File: src/rtl/pwm_pkg.sv
`default_nettype none
// ============================================================================
//  Module      : pwm_pkg
//  Description : Shared types and constants for the PWM configuration
//                sequencer and its PWM counter channel. Holds the PWM bus
//                width, the write-select encoding and the sequencer states.
//  Revision    : 1.0  initial release
// ============================================================================
package pwm_pkg;

    // Width of the PWM counter/registers and its data bus.
    localparam int PWM_W = 16;

    // Write select on the PWM channel's shared data/select bus.
    typedef enum logic [1:0] {
        SEL_NONE = 2'd0,
        SEL_CMP  = 2'd1,
        SEL_TOP  = 2'd2,
        SEL_CNT  = 2'd3
    } pwm_sel_t;

    // Sequencer states. ST_WAIT_SYNC is only reachable when the
    // period-synchronous update option is built in.
    typedef enum logic [2:0] {
        ST_IDLE      = 3'd0,
        ST_WAIT_SYNC = 3'd1,
        ST_WR_TOP    = 3'd2,
        ST_WR_CMP    = 3'd3,
        ST_WR_CNT    = 3'd4,
        ST_FIN       = 3'd5
    } seq_state_t;

endpackage
`default_nettype wire

File: src/rtl/pwm_cfg_sequencer.sv
`default_nettype none
// ============================================================================
//  Module      : pwm_cfg_sequencer
//  Description : Accepts a (top, cmp, restart) request over valid/ready,
//                clamps cmp to top, then writes top, cmp and optionally the
//                counter (to 0) into one PWM channel, one write per cycle.
//                Sole driver of the channel's d/sel bus.
//  Option      : `define PWM_SYNC_UPDATE_EN to hold non-restart updates in
//                WAIT_SYNC until the PWM wrap edge (pwm_cnt >= pwm_top).
//  Ports       : clk          system clock, rising edge
//                rst_n        synchronous active-low reset
//                req_valid/req_ready  request handshake
//                req_top/req_cmp/req_restart  request payload
//                pwm_cnt/pwm_top      monitored PWM state (option only)
//                pwm_d/pwm_sel        registered write bus to the PWM
//                busy, done, clamped  status
//  Revision    : 1.0  initial release
// ============================================================================
module pwm_cfg_sequencer
    import pwm_pkg::*;
#(
    parameter int W = PWM_W
) (
    input  logic         clk,
    input  logic         rst_n,
    input  logic         req_valid,
    output logic         req_ready,
    input  logic [W-1:0] req_top,
    input  logic [W-1:0] req_cmp,
    input  logic         req_restart,
    input  logic [W-1:0] pwm_cnt,
    input  logic [W-1:0] pwm_top,
    output logic [W-1:0] pwm_d,
    output logic [1:0]   pwm_sel,
    output logic         busy,
    output logic         done,
    output logic         clamped
);

    seq_state_t     r_state;
    logic [W-1:0]   r_top;
    logic [W-1:0]   r_cmp;
    logic           r_rst;
    logic           r_clamped;
    pwm_sel_t       r_sel;
    logic [W-1:0]   r_d;

    seq_state_t     w_state_nxt;
    pwm_sel_t       w_sel_nxt;
    logic [W-1:0]   w_d_nxt;
    logic           w_xfer;
    logic           w_clamp;
    logic [W-1:0]   w_top_nxt;
    logic [W-1:0]   w_cmp_nxt;

    assign w_xfer    = req_valid && (r_state == ST_IDLE);
    assign w_clamp   = (req_cmp > req_top);
    // Next values of the request latch; the write bus is decoded from these
    // so the top write is already on the bus in the cycle after transfer.
    assign w_top_nxt = w_xfer ? req_top : r_top;
    assign w_cmp_nxt = w_xfer ? (w_clamp ? req_top : req_cmp) : r_cmp;

`ifndef PWM_SYNC_UPDATE_EN
    // Monitored PWM state is only needed for the synchronous update option.
    logic w_unused_pwm;
    assign w_unused_pwm = ^{pwm_cnt, pwm_top};
`endif

    always_comb begin
        w_state_nxt = r_state;
        case (r_state)
            ST_IDLE: begin
                if (w_xfer) begin
`ifdef PWM_SYNC_UPDATE_EN
                    // A restart forces the counter anyway, so no need to wait.
                    w_state_nxt = req_restart ? ST_WR_TOP : ST_WAIT_SYNC;
`else
                    w_state_nxt = ST_WR_TOP;
`endif
                end
            end
`ifdef PWM_SYNC_UPDATE_EN
            ST_WAIT_SYNC: begin
                if (pwm_cnt >= pwm_top) begin
                    w_state_nxt = ST_WR_TOP;
                end
            end
`endif
            ST_WR_TOP: w_state_nxt = ST_WR_CMP;
            ST_WR_CMP: w_state_nxt = r_rst ? ST_WR_CNT : ST_FIN;
            ST_WR_CNT: w_state_nxt = ST_FIN;
            ST_FIN:    w_state_nxt = ST_IDLE;
            default:   w_state_nxt = ST_IDLE;
        endcase
    end

    // Write bus is decoded from the next state and registered, so it lines
    // up with the state that owns the write.
    always_comb begin
        w_sel_nxt = SEL_NONE;
        w_d_nxt   = '0;
        case (w_state_nxt)
            ST_WR_TOP: begin
                w_sel_nxt = SEL_TOP;
                w_d_nxt   = w_top_nxt;
            end
            ST_WR_CMP: begin
                w_sel_nxt = SEL_CMP;
                w_d_nxt   = w_cmp_nxt;
            end
            ST_WR_CNT: begin
                w_sel_nxt = SEL_CNT;
                w_d_nxt   = '0;
            end
            default: begin
                w_sel_nxt = SEL_NONE;
                w_d_nxt   = '0;
            end
        endcase
    end

    always_ff @(posedge clk) begin
        if (!rst_n) begin
            r_state   <= ST_IDLE;
            r_top     <= '0;
            r_cmp     <= '0;
            r_rst     <= 1'b0;
            r_clamped <= 1'b0;
            r_sel     <= SEL_NONE;
            r_d       <= '0;
        end else begin
            r_state <= w_state_nxt;
            r_sel   <= w_sel_nxt;
            r_d     <= w_d_nxt;
            if (w_xfer) begin
                r_top     <= w_top_nxt;
                r_cmp     <= w_cmp_nxt;
                r_rst     <= req_restart;
                r_clamped <= w_clamp;
            end
        end
    end

    assign req_ready = (r_state == ST_IDLE);
    assign busy      = (r_state != ST_IDLE) && (r_state != ST_FIN);
    assign done      = (r_state == ST_FIN);
    assign clamped   = r_clamped;
    assign pwm_sel   = r_sel;
    assign pwm_d     = r_d;

endmodule
`default_nettype wire

File: config.mk
export PLATFORM = ihp-sg13g2
export DESIGN_NAME = pwm_cfg_sequencer
export DESIGN_NICKNAME = d
export VERILOG_FILES = /design/src/rtl/pwm_pkg.sv /design/src/rtl/pwm_cfg_sequencer.sv
export SDC_FILE = /design/constraint.sdc
export NUM_CORES = 1
export LEC_CHECK = 0
export BUFFER_PORTS_ARGS = -buffer_cell sg13g2_buf_2
export CORE_UTILIZATION = 40
export CTS_CLUSTER_SIZE = 8
export DETAILED_ROUTE_END_ITERATION = 16
export GPL_TIMING_DRIVEN = 0
export HOLD_SLACK_MARGIN = 0.02
export PLACE_DENSITY = 0.66
export SLEW_MARGIN = 5
export SYNTH_ARGS = -nofsm -noshare
export SYNTH_HDL_FRONTEND = slang
export SYNTH_SLANG_ARGS = --single-unit
File: constraint.sdc
create_clock -name clk -period 3.1 [get_ports clk]
set_input_delay 0.155 -clock clk [delete_from_list [all_inputs] [get_ports clk]]
set_output_delay 0.155 -clock clk [all_outputs]
set_load 0.005 [all_outputs]
# --- Word-level counts from Yosys, hierarchy flattened ---
# Index checks and enable logic that the tools add are counted.
totals:
  regBits: 55
  latch_bits: 0
  mem_bits_rw: 0
  mem_bits_ro: 0
  output_inout_bits: 22
  wordCells: 28
  n_memories: 0
classes:
  n_addsub: 0
  multipliers: 0
  div: 0
  order_cmp: 1
  eq_ne: 8
  shifts: 0
  n_mux: 8
  n_bitwise: 0
  n_reduce_logical: 4
op_table:
  columns: ["cell", "count"]
  rows:
  - ["$mux 16", 3]
  - ["$pmux 16 s2", 1]
  - ["$gt 16x16->1", 1]
  - ["$eq 3x2->1 const B", 4]
  - ["$pmux 3 s4", 1]
  - ["$eq 3x3->1 const B", 3]
  - ["$pmux 2 s3", 1]
  - ["$logic_not 3->1", 1]
  - ["$mux 3", 1]
  - ["$ne 3x3->1 const B", 1]
  - ["$reduce_bool 3->1", 1]
  - ["$logic_and 1x1->1", 2]
  - ["$mux 1", 1]

# --- Depth between registers and ports, before layout ---
# Gate-level depths: netlist (run 1).
depth:
  depth_word: 6
  ltp_mapped: 9
  ltp_nobuf: 7

# --- Least setup slack after synthesis (run 1) ---
# No wires, ideal clock.
synth_path:
  path_kind: "input to register"
  from: "input req_cmp[15]"
  to: "register r_cmp[10]"
  arrival_time_ns: 1.140
  t_required_ns: 2.977
  path_slack_ns: 1.837
  cell_stages: 7
  n_path_buf: 1
  path_cell_list: "xnor2_1 nand4_1 nand2b_1 nor4_2 buf_8 a221oi_1 nor2b_2"
synth_between:
  elab_chain_cells: 3
synth_lines:
  columns: ["item", "line_no", "source"]
  rows:
  - ["from (decl)", "pwm_cfg_sequencer.sv:29", "input logic [W-1:0] req_cmp,"]
  - ["$gt 16x16->1", "pwm_cfg_sequencer.sv:57", "assign w_clamp = (req_cmp > req_top);"]
  - ["$mux 16 (2 in a row)", "pwm_cfg_sequencer.sv:61", "assign w_cmp_nxt = w_xfer ? (w_clamp ? req_top : req_cmp) : r_cmp;"]
  - ["to (signal assigned)", "pwm_cfg_sequencer.sv:137", "r_cmp <= w_cmp_nxt;"]
  - ["to (decl)", "pwm_cfg_sequencer.sv:42", "logic [W-1:0] r_cmp;"]
# Every way passes these cells.
# A chain may end at the register's enable or synchronous reset.

# --- Final worst setup path (run 1) ---
layout_path:
  from: "register r_state[0]"
  to: "register r_cmp[13]"
layout_between:
  elab_chain_cells: 3
layout_lines:
  columns: ["item", "line_no", "source"]
  rows:
  - ["from (decl)", "pwm_cfg_sequencer.sv:40", "seq_state_t r_state;"]
  - ["from (signal assigned)", "pwm_cfg_sequencer.sv:132", "r_state <= w_state_nxt;"]
  - ["$logic_not 3->1 *", "pwm_cfg_sequencer.sv:56", "assign w_xfer = req_valid && (r_state == ST_IDLE);"]
  - ["$logic_and 1x1->1 *", "pwm_cfg_sequencer.sv:56", null]
  - ["$mux 16", "pwm_cfg_sequencer.sv:61", null]
# Every way passes the cells marked *; elsewhere a longest branch is shown, timed or not.

==> results of run 1 <==
==> cell families (layout without fill, tap and decap cells) <==
kind of cell    after synthesis  in the layout  share of synthesized area, %
flops                        39             39                          43.8
buf+inv                      31            117                          6.53
simple gates                134            134                          28.8
other cells                   1             39                         0.166
xor+xnor                     10             10                          3.33
compound gates               67             67                          17.4
==> through the flow <==
stage                     area (um^2)  setup WS [ps]  instances  total power [mW]  utilization [%]
after floorplan                  4640           1840        320             0.879                -
after global placement           5150           1540        376             0.954             48.4
after detailed placement         5290           1360        396             0.970             49.8
after CTS                        5430           1520        406              1.20             51.1
after global routing             5430           1370        406              1.24             51.1
final                            5430           1510        406              1.19             51.1
==> layout by cell type, fill, tap and decap left out, drive strengths merged, types with 6 or more instances in the layout <==
cell,synthesis,routed
tiehi,1,39
a22oi,20,20
buf,24,109
a221oi,20,20
a21oi,6,6
nor2b,20,20
inv,7,8
nor2,41,41
dfrbpq,39,39
o21ai,21,21
nor4,33,33
nand2,9,9
nand2b,16,16
==> layout make-up <==
class / count / area, um^2
Multi-Input combinational cell: 211 / 2160
Fill cell: 650 / 5200
Inverter: 7 / 38.1
Tie cell: 39 / 283
Buffer: 24 / 247
Clock buffer: 9 / 131
Clock inverter: 1 / 5.44
Timing Repair Buffer: 76 / 653
Sequential cell: 39 / 1910
==> worst min-delay path, cell delays in order <==
cell and delay [ps]:
buf_2 60, nand2_1 30, a21oi_1 50
==> sequential cells by signal, summed over array words and instances (netlist names) <==
signal	count
r_cmp	16
pwm_d	16
clamped	1
r_rst	1
pwm_sel	2
r_state	3
==> worst max path at each step <==
stage           endpoint  slack [ps]  depth (start not counted)
2_1_floorplan  r_cmp[10]        1840                          7
6_report       r_cmp[13]        1510                          9
3_5_place_dp   r_cmp[14]        1360                          9
5_1_grt        r_cmp[14]        1370                          9
4_1_cts        r_cmp[13]        1520                          9
3_3_place_gp   r_cmp[14]        1540                          9
==> layer usage <==
layer | track usage, % | vias up | routed length (um)
Metal1 | - | 1281 | -
Metal2 | 19.2 | 1087 | 5200
Metal3 | 12.3 | 119 | 4630
Metal4 | 0.335 | 5 | 825
Metal5 | 0 | - | 26
==> power by group <==
group | switching, mW | internal, mW | total, mW
clock network | 0.118 | 0.107 | 0.226
registers | 0.0125 | 0.734 | 0.747
logic | 0.123 | 0.0929 | 0.216
total | 0.254 | 0.934 | 1.19
==> synthesized netlist by cell type (2+ instances only) <==
library cell / instances
nor2_1: 40
dfrbpq_1: 39
nor4_1: 32
o21ai_1: 21
a221oi_1: 20
a22oi_1: 20
nand2b_1: 16
buf_1: 14
nor2b_1: 10
nor2b_2: 10
nand2_1: 9
inv_1: 7
a21oi_1: 5
buf_2: 5
xnor2_1: 5
xor2_1: 5
nand4_1: 4
and2_1: 3
buf_8: 3
buf_4: 2
nand3_1: 2
nor3_1: 2
==> metrics.md, run 1 <==
| Metric | Value |
|---|---|
| Pleak | 346 nW |
| Final TNS setup | 0 ps |
| Worst path buffer plus inverter count | 5 |
| Worst path cell trace | buf_1, nor3_2, nand2_1, buf_1, buf_1, buf_2, buf_1, nor4_1, nor2b_2 |
| Synth Instances | 282 |
| Reg2Reg Depth | 9 |
| Hpwl dp | 8730 um |
| Peak supply drop | 1.78 mV |
| CP max stage delay | 240 ps |
| Synth-to-Final Area Change | 24.4% |
| Largest net degree at the start of global routing | 9 |
| Clock latency at the later pin of the worst-skew pair | 230 ps |
| Max_cap viols | 0 |
| Root buffer cell | buf_4 |
| Max FO, Critical Path | 8 |
| Global-route wire length before repair | 16,700 um |
| Fin. Hold Viols | 0 |
| Starting Density | 41.0% |
| Hold slack | 108 ps |
| Post-CTS Hold Fix Bufs | 0 |
| Min-Delay Startpoint | req_restart |
| Drt pass-1 iters | 4 |
| Crit. Startpoint | r_state[0] |
| Crit end category | register |
| Worst Hold Class | in -> reg |
| Most frequent CP cell | buf_1 |
| Port-buffer cells | 56 |
| Total number of vias | 2,492 |
| Crit-path leading delay family | buffers and inverters |
| CP required | 3210 ps |
| DIE WIDTH | 139 um |
| Vias per inst | 6.14 |
| Die area | 19,400 um^2 |
| CTS max path bufs | 2 |
| Transition time of the tightest slew-check pin | 367 ps |
| Final estimated routing congestion in global placement | 0.487 |
| Vias in the first global route | 2,533 |
| Main area contributors after synthesis | dfrbpq_1, nor4_1, a221oi_1 |
| Slew Limit Fails | 0 |
| WL final | 10,700 um |
| Die Y | 139 um |
| Cts bufs inserted | 9 |
| Slowest CP cell | nor4_1 |
| Synth top area share | 43.8% |
| Setup repair after global routing missed its margin | false |
| Clock sinks | 39 |
| CTS tree | built |
| Tap Cells | 0 |
| H-Tree Depth | 3 |
| Post-layout min period | 1590 ps |
| Final Cycle Share | 51.2% |
| Post-Syn Area | 4360 um^2 |
| Status | completed |
| Max-fanout violation count | 0 |
| Final setup fails | 0 |
| GR Overflow Total | 0 |
| RR Startpoint | r_state[0] |
| R2r endpoint | r_cmp[13] |
| Clk slew on worst S/H paths | 40 ps |
| Final nets | 475 |
| # Post-CTS Setup Buffers | 0 |
| Initial antenna violation count | 0 |
| Remaining DRCs | 0 |
| Fmax | 630 MHz |
| PostCTS Resize Cnt | 0 |
| Max-slew headroom | 85.3% |
| Total GRT Usage | 7.73% |
| Core Area | 10,600 um^2 |
| Diodes inserted | 0 |
| Flop-to-flop setup slack | 1510 ps |
| Synth area leader | dfrbpq_1 |
| Drt wl/cell | 26.3 um |
| CP Launch Type | register |
| Synth Flop Type | dfrbpq_1 |
| P per Cell Area | 219 nW/um^2 |
| #FFs+latches synth | 39 |
| Clock Skews | 9.74 ps |
| Critical path class | reg -> reg |
| Post-DRT Antenna Nets | 0 |
| Register area share after synthesis | 43.8% |
| Netlist cell types | 30 |
| FP Rows | 27 |
| Hold path cells | 3 |
| I/O pins | 90 |
| Fraction of layout cells with a size suffix above 1 | 21.9% |
| YS warnings | 1 |
| Worst Path Arrival | 1700 ps |
| WHS Endpoint | r_rst |
| Syn_area_per_cell | 15.5 um^2 |
| Drt initial violations | 186 |
Note: power is estimated with default switching activity, not from simulation.
==> run 2: changes to the inputs <==
ABC_AREA = 1   (was unset)
PLACE_DENSITY = 0.69   (was 0.66)
clock period = 1.35 ns   (was 3.1 ns; I/O delays follow)
==> metrics.md, run 2 <==
| Metric | Value |
|---|---|
| Overall power | 2.76 mW |
| Starting Density | 41.0% |
| Core Area | 10,500 um^2 |
| Fillers | 666 |
| Synth area leader | dfrbpq_1 |
| Port-buffer cells | 57 |
| Die Y | 139 um |
| Flop-to-flop setup slack | 110 ps |
| Peak supply drop | 8.22 mV |
| Post-route non-filler standard cell count | 449 |
| Fraction of layout cells with a size suffix above 1 | 28.7% |
| Die area | 19,300 um^2 |
| Final setup fails | 0 |
| Final Util | 52.4% |
| R2r endpoint | pwm_d[0] |
| I/O pins | 90 |
| DIE WIDTH | 139 um |
| FP Rows | 27 |
| Synth top area share | 44.3% |
| Transition time of the tightest slew-check pin | 206 ps |
| Final Cycle Share | 92.0% |
| CTS max path bufs | 2 |
| Final TNS setup | 0 ps |
| Total GRT Usage | 7.09% |
| Worst Path Arrival | 1350 ps |
| Max FO, Critical Path | 8 |
| Remaining DRCs | 0 |
| Setup repair after global routing missed its margin | true |
| DR WL Metal3 | 3850 um |
| CP max stage delay | 210 ps |
| CP required | 1460 ps |
| Fin. Hold Viols | 0 |
| WHS Endpoint | pwm_d[9] |
| Status | completed |
| Final estimated routing congestion in global placement | 0.472 |
| Clock sinks | 39 |
| Initial antenna violation count | 0 |
| RR Startpoint | r_state[1] |
| Critical path class | reg -> reg |
| Syn_area_per_cell | 13.4 um^2 |
| Finished Cell Area | 5520 um^2 |
| Drt pass-1 iters | 4 |
| Synth-to-Final Area Change | 27.9% |
| Clk slew on worst S/H paths | 40 ps |
| Max_cap viols | 0 |
| Clock Skews | 8.39 ps |
| GR Overflow Total | 0 |
| H-Tree Depth | 3 |
| Netlist cell types | 27 |
| Main area contributors after synthesis | dfrbpq_1, nand2_1, a21oi_1 |
| Most frequent cells in the layout | nand2_1, buf_2, inv_1, dfrbpq_1, tiehi |
| Max-fanout violation count | 0 |
| Crit end category | register |
| P per Cell Area | 500 nW/um^2 |
| Worst path cell trace | nor3_2, nand2_2, buf_1, buf_2, a21oi_1, inv_2, buf_2, buf_4, a21oi_2 |
| Drt wl/cell | 21.6 um |
| Drt initial violations | 166 |
| Post-Syn Area | 4310 um^2 |
| CP Launch Type | register |
| Hpwl dp | 7580 um |
| Pleak | 329 nW |
| Slowest CP cell | dfrbpq_1 |
| Register area share after synthesis | 44.3% |
| CTS tree | built |
| Slew Limit Fails | 0 |
| Worst Hold Class | in -> reg |
| Metal4 wire len | 425 um |
| Tap Cells | 0 |
| Commonest non-fill, non-tap cell in the layout | nand2_1 |
| Total number of vias | 2,357 |
| #FFs+latches synth | 39 |
| YS warnings | 1 |
| Vias per inst | 5.25 |
| Diodes inserted | 0 |
| Max-slew headroom | 91.8% |
| Global-route wire length before repair | 14,900 um |
| Vias in the first global route | 2,349 |
| Largest net degree at the start of global routing | 9 |
| Placed Cells incl. Taps | 429 |
| Synth Instances | 321 |
| Post-layout min period | 1240 ps |
| Final nets | 518 |
| Clock latency at the later pin of the worst-skew pair | 230 ps |
| Most frequent cell after synthesis | nand2_1 |
| Most frequent CP cell | buf_2 |
| Hold path cells | 3 |
| WL final | 9690 um |
| Reg2Reg Depth | 9 |
| Cts bufs inserted | 9 |
| Area after DPL | 5200 um^2 |
| Synth Flop Type | dfrbpq_1 |
| Metal2 Routed Length | 5420 um |
| Commonest cells post-synth | nand2_1, inv_1, dfrbpq_1, a21oi_1, nand3_1 |
| Post-DRT Antenna Nets | 0 |
| Fmax | 805 MHz |
| Root buffer cell | buf_4 |
| Min-Delay Startpoint | req_top[9] |
## run 2: cell type report
cell class,instances,area [um^2],area share (%)
clock inverters,1,5.44,0.0987
multi-input cells,225,2040,37.0
tie cells,39,283,5.13
inverters,43,247,4.47
clock buffers,9,131,2.37
plain buffers,13,136,2.47
flip-flops and latches,39,1910,34.6
repair buffers,80,764,13.8
## run 2: metal layers
metal,GRT usage (%),vias up,part of all wire (%)
Metal1,-,1269,-
Metal2,19.3,1030,56
Metal3,10.1,58,40
Metal4,0.145,0,4.4
Metal5,0,-,0
## run 2: repair_timing
action / in CTS / in global routing
hold buffers: 2 / 1
resized for setup: 15 / 10
hold endpoints to repair: 3 / 1
pin swaps: 1 / 6
setup buffers: 2 / 5
setup endpoints to repair: 22 / 19
## run 2: how the worst max path moves through the flow
stage,slack [ps],start,end
after detailed placement,-370,r_state[2],pwm_d[12]
final,110,r_state[1],pwm_d[0]
after global routing,-8,r_state[2],pwm_d[9]
after CTS,20,r_state[2],pwm_d[11]
after global placement,-100,r_state[2],pwm_d[15]
after floorplan,200,req_cmp[15],pwm_d[9]
## run 2: logic make-up (layout without fill, tap and decap cells)
family	Yosys count	in the layout	share of synthesized area [%]
AND/OR/NAND/NOR	165	165	32.3
XOR/XNOR	6	6	2.02
other	1	39	0.168
buffers and inverters	56	146	8.49
AO/OA/AOI/OAI	54	54	12.7
flip-flops	39	39	44.3
## run 2: power by group
group | internal (mW) | switching (mW)
Clock | 0.247 | 0.276
Sequential | 1.68 | 0.0192
Combinational | 0.213 | 0.321
Total | 2.14 | 0.617
## run 2: through the flow
| stage | hold WS (ps) | setup slack, ps |
|---|---|---|
| finish | 30.3 | 108 |
| global placement | 257 | -101 |
| floorplan | 155 | 202 |
| global route | 22.7 | -8.15 |
| detailed placement | 258 | -375 |
| CTS | 24.3 | 16.9 |
## run 2: worst max-delay path, delay by kind of cell (launching register included)
kind / cells / cell delay [ps]
AOI/OAI and AO/OA: 2 / 170
buffers and inverters: 5 / 510
DFF: 1 / 210
and+or+nand+nor: 2 / 220
==> run 3: changes to the inputs <==
CORE_MARGIN = 24   (was unset)
==> metrics.md, run 3 (synthesized netlist as in run 2, its figures left out) <==
| Metric | Value |
|---|---|
| Clock Skews | 5.83 ps |
| I/O pins | 90 |
| Core Area | 10,200 um^2 |
| Final estimated routing congestion in global placement | 0.498 |
| Fillers | 610 |
| CP required | 1450 ps |
| Die Y | 152 um |
| CP Depth | 14 |
| Root buffer cell | buf_4 |
| Final setup fails | 0 |
| CP Launch Type | primary input |
| Highest metal used | Metal5 |
| Global-route wire length before repair | 14,500 um |
| CTS tree | built |
| P per Cell Area | 493 nW/um^2 |
| Vias per inst | 5.08 |
| Crit. Startpoint | req_cmp[15] |
| Slowest CP cell | nor4_2 |
| Total number of vias | 2,275 |
| FF+latch area | 1910 um^2 |
| FP Rows | 26 |
| Status | completed |
| Reg2Reg Depth | 9 |
| Post-layout min period | 1240 ps |
| Cts bufs inserted | 9 |
| Starting Density | 42.3% |
| Crit end category | register |
| Diodes inserted | 0 |
| Fraction of layout cells with a size suffix above 1 | 28.6% |
| Fmax | 809 MHz |
| Footprint of the multi-input gates | 2040 um^2 |
| R2r endpoint | pwm_d[10] |
| Overall power | 2.73 mW |
| Worst Hold Class | in -> reg |
| Final TNS setup | 0 ps |
| Max_cap viols | 0 |
| Die area | 23,100 um^2 |
| Setup repair after global routing missed its margin | false |
| Fin. Hold Viols | 0 |
| Synth-to-Final Area Change | 28.3% |
| Worst Setup EP | pwm_d[8] |
| Crit-path leading delay family | simple AND/OR/NAND/NOR gates |
| Initial antenna violation count | 0 |
| Port-buffer cells | 57 |
| Commonest non-fill, non-tap cell in the layout | nand2_1 |
| Drt wl/cell | 21.2 um |
| CTS max path bufs | 2 |
| Clock sinks | 39 |
| CP max stage delay | 160 ps |
| Transition time of the tightest slew-check pin | 266 ps |
| DR WL Metal3 | 4020 um |
| Drt pass-1 iters | 4 |
| Metal4 wire len | 251 um |
| Drt initial violations | 98 |
| WL final | 9490 um |
| Clock latency at the later pin of the worst-skew pair | 230 ps |
| Remaining DRCs | 0 |
| Final Cycle Share | 91.6% |
| Vias in the first global route | 2,299 |
| Final nets | 517 |
| Hpwl dp | 7580 um |
| Worst path buffer plus inverter count | 4 |
| Total GRT Usage | 5.59% |
| Most frequent CP cell | nand3_1 |
| Tap Cells | 0 |
| Critical path class | in -> reg |
| Max-slew headroom | 89.4% |
| Post-DRT Antenna Nets | 0 |
| Metal2 Routed Length | 5140 um |
| Largest net degree at the start of global routing | 9 |
| Max-fanout violation count | 0 |
| Peak supply drop | 3.24 mV |
| Slew Limit Fails | 0 |
| GR Overflow Total | 0 |
| DIE WIDTH | 152 um |
| Worst Path Arrival | 1330 ps |
| Max FO, Critical Path | 8 |
| Worst path cell trace | buf_2, xor2_1, nor4_2, nand2_2, nor2_2, nand3_1, buf_4, buf_4, buf_2, nand3_1, nand3_1, nand2_1, nand2_1, a21oi_1 |
| RR Startpoint | r_state[1] |
| Hold slack | 43.9 ps |
| Pleak | 314 nW |
| H-Tree Depth | 3 |
| Clk slew on worst S/H paths | 40 ps |
| Flop-to-flop setup slack | 120 ps |
| Most frequent cells in the layout | nand2_1, buf_2, inv_1, dfrbpq_1, tiehi |
## run 3: stage by stage
step	setup WS (ps)	utilization, %	cells	instance area (um^2)
6_report	114	54.3	448	5540
5_1_grt	8.13	54.3	448	5540
4_1_cts	3.09	53.4	443	5440
3_5_place_dp	-393	51.1	429	5200
3_3_place_gp	-102	50.1	416	5110
2_1_floorplan	202	-	359	4590
## run 3: worst min path at each step
stage / cells past startpoint / start / slack [ps] / endpoint
after floorplan: 2 / rst_n / 150 / clamped
after global placement: 3 / rst_n / 260 / clamped
after detailed placement: 2 / rst_n / 260 / r_cmp[15]
after CTS: 3 / req_top[9] / 20 / pwm_d[9]
after global routing: 3 / req_top[11] / 20 / pwm_d[11]
final: 3 / req_top[4] / 40 / pwm_d[4]
## run 3: worst register-to-register path, stage by stage (launching register included)
cell,delay (ps)
dfrbpq_1,210
nor3_2,120
nand2_2,100
inv_4,60
buf_2,100
buf_4,130
buf_2,120
buf_4,130
nand2_1,70
a21oi_2,80
## run 3: routing by layer
metal / up-vias / GRT usage [%]
Metal5: - / 0
Metal4: 8 / 0.135
Metal3: 41 / 8.83
Metal2: 961 / 14.0
Metal1: 1265 / -
## run 3: what timing repair did
item	CTS	global route
hold buffers	3	3
hold endpoints to repair	4	3
setup endpoints to repair	23	21
resized for setup	15	9
pin swaps	0	2
setup buffers	1	2
## run 3: layout make-up
type	instances	area share (%)
multi-input cells	225	36.9
flip-flops and latches	39	34.5
repair buffers	79	14.1
tie cells	39	5.11
inverters	43	4.46
plain buffers	13	2.46
clock buffers	9	2.36
clock inverters	1	0.0983
## run 3: where the power goes
part	internal [mW]	switching, mW
Clock	0.246	0.258
Combinational	0.216	0.313
Sequential	1.68	0.0175
